[src/rtl/fetch_redirect_controller.sv]
// fetch_redirect_controller: arbitrates execute/decode redirects, holds
// fetch in flush across the IMem refill window and forwards hazard stalls.
module fetch_redirect_controller #(
    parameter int ADDR_WIDTH    = 32,
    parameter int REFILL_CYCLES = 1,
    parameter int CNT_WIDTH     = 16
) (
    input  logic                  clk,
    input  logic                  rst,
    input  logic                  exRedirectValid,
    input  logic [ADDR_WIDTH-1:0] exRedirectPc,
    input  logic                  idRedirectValid,
    input  logic [ADDR_WIDTH-1:0] idRedirectPc,
    input  logic                  hazardStall,
    output logic                  fetchStall,
    output logic                  fetchFlush,
    output logic                  irregPcValid,
    output logic [ADDR_WIDTH-1:0] irregPc,
    output logic                  redirectBusy,
    output logic [CNT_WIDTH-1:0]  mispredictCount
);

    typedef enum logic [1:0] {
        S_IDLE     = 2'd0,
        S_REDIRECT = 2'd1,
        S_REFILL   = 2'd2
    } state_e;

    localparam logic [2:0] REFILL_INIT = 3'(REFILL_CYCLES);

    state_e                state_q, state_d;
    logic [2:0]            refill_cnt_q, refill_cnt_d;
    logic [ADDR_WIDTH-1:0] target_q, target_d;
    logic [CNT_WIDTH-1:0]  mp_cnt_q, mp_cnt_d;

    logic                  stall_q, stall_d;
    logic                  flush_q, flush_d;
    logic                  irreg_valid_q, irreg_valid_d;
    logic [ADDR_WIDTH-1:0] irreg_pc_q, irreg_pc_d;
    logic                  busy_q, busy_d;

    // Next state: execute wins everywhere, decode only from an idle fetch.
    always_comb begin
        state_d      = state_q;
        refill_cnt_d = refill_cnt_q;
        target_d     = target_q;
        mp_cnt_d     = mp_cnt_q;
        if (exRedirectValid) begin
            state_d  = S_REDIRECT;
            target_d = exRedirectPc;
            if (mp_cnt_q != '1) begin
                mp_cnt_d = mp_cnt_q + CNT_WIDTH'(1);
            end
        end else begin
            unique case (state_q)
                S_IDLE: begin
                    if (idRedirectValid) begin
                        state_d  = S_REDIRECT;
                        target_d = idRedirectPc;
                    end
                end
                S_REDIRECT: begin
                    if (REFILL_INIT == 3'd0) begin
                        state_d = S_IDLE;
                    end else begin
                        state_d      = S_REFILL;
                        refill_cnt_d = REFILL_INIT;
                    end
                end
                S_REFILL: begin
                    // A held back-end freezes the refill window.
                    if (!hazardStall) begin
                        if (refill_cnt_q <= 3'd1) begin
                            state_d      = S_IDLE;
                            refill_cnt_d = 3'd0;
                        end else begin
                            refill_cnt_d = refill_cnt_q - 3'd1;
                        end
                    end
                end
                default: begin
                    state_d      = S_IDLE;
                    refill_cnt_d = 3'd0;
                end
            endcase
        end
    end

    // Outputs decoded from the next state so they register with it.
    always_comb begin
        stall_d       = 1'b0;
        flush_d       = 1'b0;
        irreg_valid_d = 1'b0;
        irreg_pc_d    = '0;
        busy_d        = (state_d != S_IDLE);
        unique case (state_d)
            S_IDLE: begin
                stall_d = hazardStall;
            end
            S_REDIRECT: begin
                irreg_valid_d = 1'b1;
                irreg_pc_d    = target_d;
                flush_d       = 1'b1;
            end
            S_REFILL: begin
                flush_d = 1'b1;
                stall_d = hazardStall;
            end
            default: begin
                stall_d = 1'b0;
            end
        endcase
    end

    // State, counters and registered outputs.
    always_ff @(posedge clk or posedge rst) begin
        if (rst) begin
            state_q       <= S_IDLE;
            refill_cnt_q  <= 3'd0;
            target_q      <= '0;
            mp_cnt_q      <= '0;
            stall_q       <= 1'b0;
            flush_q       <= 1'b0;
            irreg_valid_q <= 1'b0;
            irreg_pc_q    <= '0;
            busy_q        <= 1'b0;
        end else begin
            state_q       <= state_d;
            refill_cnt_q  <= refill_cnt_d;
            target_q      <= target_d;
            mp_cnt_q      <= mp_cnt_d;
            stall_q       <= stall_d;
            flush_q       <= flush_d;
            irreg_valid_q <= irreg_valid_d;
            irreg_pc_q    <= irreg_pc_d;
            busy_q        <= busy_d;
        end
    end

    assign fetchStall      = stall_q;
    assign fetchFlush      = flush_q;
    assign irregPcValid    = irreg_valid_q;
    assign irregPc         = irreg_pc_q;
    assign redirectBusy    = busy_q;
    assign mispredictCount = mp_cnt_q;

endmodule
[config.mk]
export PLATFORM = asap7
export DESIGN_NAME = fetch_redirect_controller
export DESIGN_NICKNAME = d
export VERILOG_FILES = /design/src/rtl/fetch_redirect_controller.sv
export SDC_FILE = /design/constraint.sdc
export NUM_CORES = 1
export LEC_CHECK = 0
export ABC_CLOCK_PERIOD_IN_PS = 200
export BUFFER_PORTS_ARGS = -buffer_cell BUFx4_ASAP7_75t_R
export CAP_MARGIN = 20
export CORE_MARGIN = 1
export CORE_UTILIZATION = 54
export CORNER = BC
export DETAILED_ROUTE_END_ITERATION = 10
export PLACE_DENSITY = 0.82
export SYNTH_ARGS = -nofsm -noshare
export SYNTH_HDL_FRONTEND = slang
export SYNTH_SLANG_ARGS = --single-unit
export TNS_END_PERCENT = 100
[constraint.sdc]
# times in ps, capacitances in fF
create_clock -name clk -period 200 [get_ports clk]
set_clock_uncertainty 5 [all_clocks]
set_input_delay 0 -clock clk [delete_from_list [all_inputs] [get_ports clk]]
set_output_delay 0 -clock clk [all_outputs]
set_load 2 [all_outputs]
### After elaboration in Yosys (flattened, before gate mapping)

Cells that the tools add are included.

* bits in registers: 89
* input bits: 69
* output and inout port bits: 52
* logic and storage cells: 42

* $add $sub $neg: 2
* order comparisons: 1
* equality and inequality tests: 6
* muxes and demuxes: 15
* bitwise operators: 2
* reduce and logical (&&, ||, !) cells: 7

Operator list (number)
* 32-bit two-way mux: 4
* 16-bit by 1-bit adder with 16-bit output (second input constant): 1
* 16-bit != test (second input constant): 1
* 3-bit case mux with 3 select lines: 1
* 2-bit two-way mux: 4
* 3-bit two-way mux: 2
* 2-bit case mux with 3 select lines: 1
* 2-bit by 1-bit == test with 1-bit output (second input constant): 2
* 2-bit == test (second input constant): 2
* 2-bit zero test: 2
* 2-bit OR reduction: 2
* 3-bit by 1-bit less-or-equal comparator with 1-bit output (second input constant): 1
* 1-bit two-way mux: 3
* 3-bit AND reduction: 1
* 3-bit by 1-bit subtractor with 3-bit output (second input constant): 1
* 2-bit != test (second input constant): 1
* 1-bit inverter: 2
* 2-bit AND reduction: 1
* 2-bit nonzero test: 1

### Logic depth before layout (Yosys ltp)

Gate-level depths: netlist of the first run.

* depth after elaboration: 8
* depth in mapped cells: 6
* depth with buffers taken out: 4

### Worst setup path before layout of the first run

OpenSTA, ideal clock, no wires.

* path kind: register to register
* from: register state_q[0]
* to: register irreg_pc_q[10], in the netlist irregPc[10]
* library setup time: 5.9 ps
* data arrival time: 167.5 ps
* required time: 189.1 ps
* setup slack: 21.5 ps
* stages on the path, launching flop included: 7
* buffers on the path: 2
* period minus slack after synthesis: 178.5 ps
* path through: DFFASRHQNx1 > AND3x2 > BUFx12f > BUFx4f > AND2x2 > OR3x1 > OA211x2

* cells in the longest elaborated chain, start to end: 6
* elaborated cells on any way between the ends: 12
* those cells by class: eq/ne (3); mux (8); reduce/logical (1)

RTL lines
* from (decl): RTL line 31 `state_e state_q, state_d;`
* from (signal assigned): RTL line 128 `state_q <= state_d;`
* 2-bit two-way mux: RTL line 73 `if (refill_cnt_q <= 3'd1) begin`
* 2-bit two-way mux: RTL line 72 `if (!hazardStall) begin`
* 2-bit case mux with 3 select lines: RTL line 55 `unique case (state_q)`
* 2-bit two-way mux: RTL line 48 `if (exRedirectValid) begin`
* 2-bit by 1-bit == test with 1-bit output: RTL line 96 `unique case (state_d)`
* 32-bit two-way mux (*): RTL line 96
* net irreg_pc_d[10]: RTL line 39 `logic [ADDR_WIDTH-1:0] irreg_pc_q, irreg_pc_d;`
* to (signal assigned): RTL line 135 `irreg_pc_q <= irreg_pc_d;`
* to (decl): RTL line 39

Mark *: on every way through the listed nets, which the timed path passes. The rest lies on a longest branch.
A chain may end at the register's enable or synchronous reset.

### Worst setup path in the final report of the first run

* from: register state_q[0]
* to: register irreg_pc_q[27], in the netlist irregPc[27]

Same word-level chain as after synthesis.

==> results.cfg, run 1 <==
[route]
firstDrtPassIters = 3
via_per_inst = 6.15
drtIter0Drc = 137
drc_errors = 0
vias = 5118
drt-total-wl_mm = 1.43
antenna_left = 0
wl_per_cell_microns = 1.72

[global_route]
grt_pass1_vias = 5064
grt_remaining_overflow = 0
grt_max_degree = 37
grt_pass1_wl_mm = 2.34
grt.total_usage_pct = 11.2

[timing]
hold_viol_final = 0
timing.hold.ws_ps = 4.31
fin_setup_tns_ps = 0
fin_crit_sh_pct = 95.7
drv_slew = 0
period_needed_ps = 191
slew_headroom_pct = 73.0
setup-violations-final = 0
fmax_ghz = 5.23
rsz0062_at_grt = false
tightest_slew_ps = 86.4

[critical_path]
startpoint_type = flip-flop
end_kind = flip-flop
critical_path_class = reg -> reg
cp_max_fo = 35
worstPathRequired_ps = 238
r2r_setup_slack_ps = 9
cp.arrival_ps = 230

[clock_network]
htreeDepth = 3
clk_pin_slew_ps = 30
clockBufferDepth = 2
cts_tree = built
cts_inserted_buffers = 9
cts.sinks = 87
cts_setup_buffers = 0
cts_root_buf = BUFx2
clock_latency_ps = 48

[job]
maxCapViolations = 0

[yosys]
synth_commonest_cells = 87 x DFFASRHQNx1, 58 x INVx1, 39 x NOR2x1
synth_flop_cell = DFFASRHQNx1
ys_warn_count = 1
yosys.area.top_type = DFFASRHQNx1
mappedNetlistArea_sq_um = 60.8
async_reset_ff_share_pct = 100
netlist_top_cells_area = DFFASRHQNx1 54%, OA211x2 6.3%, OA21x2 6.0%
synth_top_area_share_pct = 54.2
synth_most_common_cell = DFFASRHQNx1
synth_cell_types = 26
avgSynthCellArea_sq_um = 0.154
ys_seq_elements = 87
synthCells = 394
ys_seq_area_share_pct = 54.2

[finish]
post-route-cell-area_sq_um = 90.8
utilization_pct = 81.5
nets = 818
drive_gt1_share_pct = 55.2
areaGrowthSynthToFinish_pct = 49.3
antenna_cells = 0

[pwr]
power.density_nw_per_um2 = 20500
leakagePower_nw = 47.2
p_total_w = 0.00186
ir_worst_vdd_mv = 7.82

[die]
die_h_microns = 12.6
num_io_pins = 121
core_sq_um = 111
die_w_microns = 12.6
die_area_sq_um = 159
placementRows = 39
start_util_pct = 54.6

[hold_path]
hold_class = in -> reg

[placed_design]
io_buffers = 120
gp_congestion = 0.532
place_area_sq_um = 78.9
hpwlAfterDp_microns = 925

[status]
status = complete, no violations
==> cell type report <==
type	count	area [sq um]
Sequential cell	87	33.0
Tie cell	87	3.81
Multi-Input combinational cell	226	22.9
Timing Repair Buffer	280	24.6
Fill cell	462	20.6
Clock buffer	15	1.68
Clock inverter	1	0.0729
Tap cell	78	2.27
Inverter	58	2.55
==> logic make-up after synthesis <==
logic type	Yosys count	synth area share, %
XOR/XNOR	13	3.47
flip-flops	87	54.2
buffers and inverters	80	8.22
AO/OA/AOI/OAI	77	13.9
AND/OR/NAND/NOR	136	20.1
other	1	0.0719
==> flip-flops by register name, indices dropped and copies added, names as in the netlist <==
register / count
irregPc: 32
target_q: 32
mispredictCount: 16
refill_cnt_q: 3
state_q: 2
fetchStall: 1
redirectBusy: 1
==> where the power goes <==
| part | internal [W] | switching, W |
|---|---|---|
| clock network | 0.000200 | 0.000217 |
| logic | 0.000424 | 0.000295 |
| registers | 0.000668 | 0.0000574 |
| total | 0.00129 | 0.000569 |
==> timing repair <==
action,in CTS,in global routing
endpoints found under the hold margin,101,1
hold buffers,138,1
gates resized for setup,0,1
setup endpoints to repair,0,29
==> metrics by stage <==
step                setup slack [ps]  cells
finish                          8.64    832
global route                    3.89    832
floorplan                       21.5    480
detailed placement              13.4    677
global placement                16.3    677
CTS                             4.34    831
==> layer usage <==
metal / up-vias / GRT usage (%) / routed length, microns
M6: 0 / 0 / 0
M1: 1916 / - / -
M5: 0 / 4.49 / 73
M4: 84 / 2.42 / 157
M2: 2691 / 23.6 / 447
M3: 427 / 24.2 / 754
M7: - / 0 / 0
==> critical path, stage by stage, from the launching register on <==
cell         delay [ps]
DFFASRHQNx1          49
AND3x4               31
OR2x2                49
OA211x2              46
==> final timing paths <==
kind / start / to / cells after the start
setup / recovery: state_q[0] / irregPc[27] / 3
hold / removal: exRedirectValid / mispredictCount[1] / 4
setup reg to reg: state_q[0] / irregPc[27] / 3
hold reg to reg: mispredictCount[3] / mispredictCount[3] / 1
max in group asynchronous: rst / mispredictCount[0] / 6
min in group asynchronous: rst / target_q[11] / 6
==> layout by cell type (no fill, tap or decap), drive strengths merged, types with 3 or more instances in the layout <==
| cell type | instances |
|---|---|
| BUF | 295 |
| DFFASRHQN | 87 |
| TIEHI | 87 |
| INV | 59 |
| NOR2 | 39 |
| OA21 | 36 |
| OR3 | 35 |
| AND2 | 35 |
| OA211 | 33 |
| XNOR2 | 13 |
| OR4 | 8 |
| AND3 | 5 |
| AND5 | 4 |
| AO21 | 4 |
| AND4 | 3 |
| OR2 | 3 |
No activity file was read; power rests on OpenSTA's default activity.
==> inputs of run 2 (changes only) <==
--- a/config.mk
+++ b/config.mk
@@ -5,11 +5,12 @@
 export SDC_FILE = /design/constraint.sdc
 export NUM_CORES = 1
 export LEC_CHECK = 0
+export ABC_AREA = 1
 export ABC_CLOCK_PERIOD_IN_PS = 200
 export BUFFER_PORTS_ARGS = -buffer_cell BUFx4_ASAP7_75t_R
 export CAP_MARGIN = 20
 export CORE_MARGIN = 1
-export CORE_UTILIZATION = 54
+export CORE_UTILIZATION = 55
 export CORNER = BC
 export DETAILED_ROUTE_END_ITERATION = 10
 export PLACE_DENSITY = 0.82
==> results.cfg, run 2 <==
[status]
status = complete, no violations

[yosys]
async_reset_ff_share_pct = 100
netlist_top_cells_area = DFFASRHQNx1 49%, NAND2x1 16%, AO21x1 8.6%
mappedNetlistArea_sq_um = 67.1
yosys.area.top_type = DFFASRHQNx1
avgSynthCellArea_sq_um = 0.143
synth_cell_types = 23
synthCells = 471
ys_seq_area_share_pct = 49.1
ys_warn_count = 1
ys_seq_elements = 87
synth_most_common_cell = NAND2x1
synth_commonest_cells = 119 x NAND2x1, 87 x DFFASRHQNx1, 66 x AO21x1
synth_flop_cell = DFFASRHQNx1
synth_top_area_share_pct = 49.1

[clock_network]
cts.sinks = 87
htreeDepth = 3
cts_root_buf = BUFx4
clock_latency_ps = 48
clockBufferDepth = 2
clk_pin_slew_ps = 22
cts_tree = built
cts_inserted_buffers = 9

[timing]
hold_viol_final = 0
fin_crit_sh_pct = 97.5
setup-violations-final = 0
fmax_ghz = 5.13
drv_slew = 0
slew_headroom_pct = 66.3
fin_setup_tns_ps = 0
tightest_slew_ps = 108
period_needed_ps = 195

[route]
via_per_inst = 6.10
m2Wirelength_microns = 537
vias = 6062
firstDrtPassIters = 4
drc_errors = 0
wl_m4_microns = 180
wl_per_cell_microns = 1.86
wl_m3_mm = 1.01
drt-total-wl_mm = 1.85
drtIter0Drc = 145
antenna_left = 0

[critical_path]
cp_max_fo = 15
end_kind = flip-flop
worstPathRequired_ps = 230
startpoint_type = flip-flop
critical_path_class = reg -> reg
cp.arrival_ps = 225

[finish]
final_common_cell = BUFx2
fill_cells = 457
final_cell_mix = 224 x BUFx2, 129 x BUFx4, 119 x NAND2x1
antenna_cells = 0
post-route-cell-area_sq_um = 104
multi_input_area_sq_um = 29.3
fin_cells = 994
seq_area_sq_um = 33.0
drive_gt1_share_pct = 45.4
nets = 978
areaGrowthSynthToFinish_pct = 54.5

[pwr]
leakagePower_nw = 53.8
p_sw_w = 0.000684
ir_worst_vdd_mv = 9.64
intPower_w = 0.00122
p_clk_share_pct = 22.1
swShare_pct = 35.9
p_seq_share_pct = 36.0
power.density_nw_per_um2 = 18400
power_frac_comb_pct = 42.0

[global_route]
grt_pass1_wl_mm = 2.59
grt_pass1_vias = 5532
grt.total_usage_pct = 12.0
grt_remaining_overflow = 0
grt_max_degree = 37

[die]
die_h_microns = 13.0
die_w_microns = 13.0
die_area_sq_um = 170
start_util_pct = 56.4
core_sq_um = 119
placementRows = 40
num_io_pins = 121

[placed_design]
io_buffers = 120
gp_congestion = 0.540
hpwlAfterDp_microns = 994
dp.cells = 754
place_area_sq_um = 85.6

[hold_path]
hold_class = in -> reg

[job]
maxCapViolations = 0
run 2: final timing paths:
kind | start | to | slack, ps | cells after the start
max | state_q[1] | irregPc[4] | 5 | 7
min | exRedirectPc[17] | irregPc[17] | 0.4 | 6
min in group asynchronous | rst | irregPc[12] | 5 | 5
max in group asynchronous | rst | redirectBusy | 113 | 6
min reg2reg | mispredictCount[15] | mispredictCount[15] | 37 | 1
max reg2reg | state_q[1] | irregPc[4] | 5 | 7
run 2: kinds of logic (layout without fill, tap and decap cells):
family          after synthesis  after routing  synth area share, %
buf+inv                      87            444                 7.10
flops                        87             87                 49.1
other cells                   1             87               0.0651
xor+xnor                     14             14                 3.34
simple gates                162            162                 22.4
compound gates              120            120                 17.9
run 2: through the flow:
step	total power, W	setup slack [ps]	hold slack (ps)	utilization (%)
2_1_floorplan	0.00114	7.82	-3.52	-
3_3_place_gp	0.00136	19.1	16.5	72.0
3_5_place_dp	0.00137	14.9	16.4	72.0
4_1_cts	0.00185	4.39	-24.9	83.0
5_1_grt	0.00196	-0.0107	-0.340	87.2
6_report	0.00191	4.99	0.423	87.2
run 2: critical path, cell delays in order, from the launching register on:
cell and delay [ps]:
DFFASRHQNx1 51, AND2x2 24, BUFx3 23, AO21x1 20
AO21x1 16, BUFx2 16, AOI21x1 9, BUFx2 14
run 2: area by class of cell:
cell class | instances | share of cell area (%)
timing repair buffer | 364 | 29.5
inverter | 64 | 2.87
sequential | 87 | 31.8
tap | 80 | 2.25
multi-input combinational | 296 | 28.3
clock buffer | 12 | 1.35
tie | 87 | 3.67
clock inverter | 4 | 0.323
run 2: routing by layer:
layer | up-vias | global-route usage (%) | part of all wire, %
M4 | 106 | 3.05 | 9.7
M3 | 477 | 26.5 | 55
M5 | 2 | 4.82 | 6.6
M6 | 0 | 0 | 0
M2 | 3230 | 24.1 | 29
M7 | - | 0 | 0
M1 | 2247 | - | -
run 2: what timing repair did:
action	4_1_cts	5_1_grt
setup buffers	0	1
gates resized for setup	0	2
setup endpoints to repair	0	7
hold endpoints to repair	102	83
hold buffers	157	66
run 2: power groups by stage:
stage / clock (W) / sequential (W) / combinational (W)
CTS: 0.000417 / 0.000685 / 0.000753
global placement: 0 / 0.000697 / 0.000663
detailed placement: 0 / 0.000700 / 0.000669
global route: 0.000438 / 0.000690 / 0.000830
floorplan: 0 / 0.000705 / 0.000437
finish: 0.000421 / 0.000685 / 0.000800
==> inputs of run 3 (changes only) <==
--- a/config.mk
+++ b/config.mk
@@ -13,7 +13,7 @@
 export CORE_UTILIZATION = 55
 export CORNER = BC
 export DETAILED_ROUTE_END_ITERATION = 10
-export PLACE_DENSITY = 0.82
+export PLACE_DENSITY_LB_ADDON = 0.12
 export SYNTH_ARGS = -nofsm -noshare
 export SYNTH_HDL_FRONTEND = slang
 export SYNTH_SLANG_ARGS = --single-unit
==> results.cfg, run 3 (synthesized netlist as in run 2, its figures left out) <==
[finish]
drive_gt1_share_pct = 45.1
final_cell_mix = 217 x BUFx2, 129 x BUFx4, 118 x NAND2x1
antenna_cells = 0
fin_cells = 987
nets = 971
areaGrowthSynthToFinish_pct = 54.1
final_common_cell = BUFx2

[clock_network]
htreeDepth = 3
cts_inserted_buffers = 9
clockBufferDepth = 2
clk_pin_slew_ps = 19
cts.sinks = 87
cts_root_buf = BUFx4
cts_tree = built
clock_latency_ps = 48

[timing]
layout_setup_ws_ps = 1.84
fmax_ghz = 5.05
hold_viol_final = 0
slew_headroom_pct = 66.0
period_needed_ps = 198
tightest_slew_ps = 109
setup-violations-final = 0
drv_slew = 0
fin_crit_sh_pct = 99.1

[pwr]
intPower_w = 0.00127
p_sw_w = 0.000662
power.density_nw_per_um2 = 18700
p_total_w = 0.00193
swShare_pct = 34.2
p_seq_share_pct = 35.3
power_frac_comb_pct = 41.1
ir_worst_vdd_mv = 11.0
leakagePower_nw = 53.6
p_clk_share_pct = 23.6

[critical_path]
critical_path_class = reg -> reg
cp_max_fo = 17
r2r-end = target_q[19]
end_kind = flip-flop
cp.arrival_ps = 228
r2r_setup_slack_ps = 2
reg2reg_depth = 7
crit_path_start = state_q[1]
worst_r2r_startpoint = state_q[1]
startpoint_type = flip-flop
worstPathRequired_ps = 230
endpoint = target_q[19]

[hold_path]
hold_class = in -> reg
hold_start = exRedirectPc[8]

[placed_design]
io_buffers = 120
gp_congestion = 0.546
hpwlAfterDp_mm = 1.01
dpl_worst_slack_ps = 4.26
dp.cells = 755

[die]
num_io_pins = 121
placementRows = 40
die_h_microns = 13.0
start_util_pct = 56.4
core_sq_um = 119
die_w_microns = 13.0
die_area_sq_um = 170

[global_route]
grt.total_usage_pct = 11.6
grt_pass1_wl_mm = 2.54
grt_max_degree = 35
grt_pass1_vias = 5596
grt_remaining_overflow = 0

[route]
antenna_left = 0
wl_m3_microns = 964
drtIter0Drc = 144
wl_per_cell_microns = 1.77
top_layer = M5
vias = 5946
drc_errors = 0
m2Wirelength_microns = 501
wl_m4_microns = 199
firstDrtPassIters = 3
via_per_inst = 6.02
drt-total-wl_mm = 1.75

[status]
status = complete, no violations

[job]
maxCapViolations = 0
-- run 3: what timing repair did --
action / CTS / global route
hold buffers: 156 / 59
endpoints found under the hold margin: 100 / 78
resized for setup: 0 / 1
setup endpoints to repair: 0 / 3
setup buffers: 0 / 1
-- run 3: layer usage --
layer	vias up	global-route usage, %
M7	-	0
M6	0	0
M5	0	3.64
M4	94	3.74
M3	468	25.9
M2	3151	23.5
M1	2233	-
-- run 3: per-stage QoR --
stage	TNS, ps	hold WS (ps)	utilization [%]	instance area [sq um]
floorplan	0	-3.52	-	70.9
global placement	0	15.8	72.0	85.6
detailed placement	0	16.0	72.0	85.6
CTS	0	-32.5	83.2	99.0
global route	-3.32	0.164	86.9	103
finish	0	1.54	86.9	103
-- run 3: worst max-delay path: stages, from the launching register on --
cell and delay (ps):
DFFASRHQNx1 48, AND2x2 27, BUFx3 27, AO21x1 21, AO21x1 17, BUFx2 17, NAND2x1 9, BUFx2 14
-- run 3: final cells by class --
type                            count  area (sq um)
Clock buffer                       15          1.88
Tap cell                           80          2.33
Tie cell                           87          3.81
Fill cell                         423          15.5
Inverter                           64          2.97
Clock inverter                      1        0.0875
Timing Repair Buffer              357          30.0
Sequential cell                    87          33.0
Multi-Input combinational cell    296          29.4
-- run 3: power groups by stage --
stage	clock [W]	combinational [W]	sequential (W)
2_1_floorplan	0	0.000437	0.000705
3_3_place_gp	0	0.000669	0.000694
3_5_place_dp	0	0.000674	0.000697
4_1_cts	0.000453	0.000757	0.000683
5_1_grt	0.000472	0.000828	0.000688
6_report	0.000457	0.000795	0.000683
-- run 3: worst min-delay path by stage --
stage                              end  slack (ps)  depth (start not counted)
after floorplan             fetchStall          -4                          1
final                       irregPc[8]           2                          6
after CTS                 target_q[19]         -33                          3
after global routing      redirectBusy         0.2                          5
after global placement      fetchStall          16                          2
after detailed placement    fetchStall          16                          2
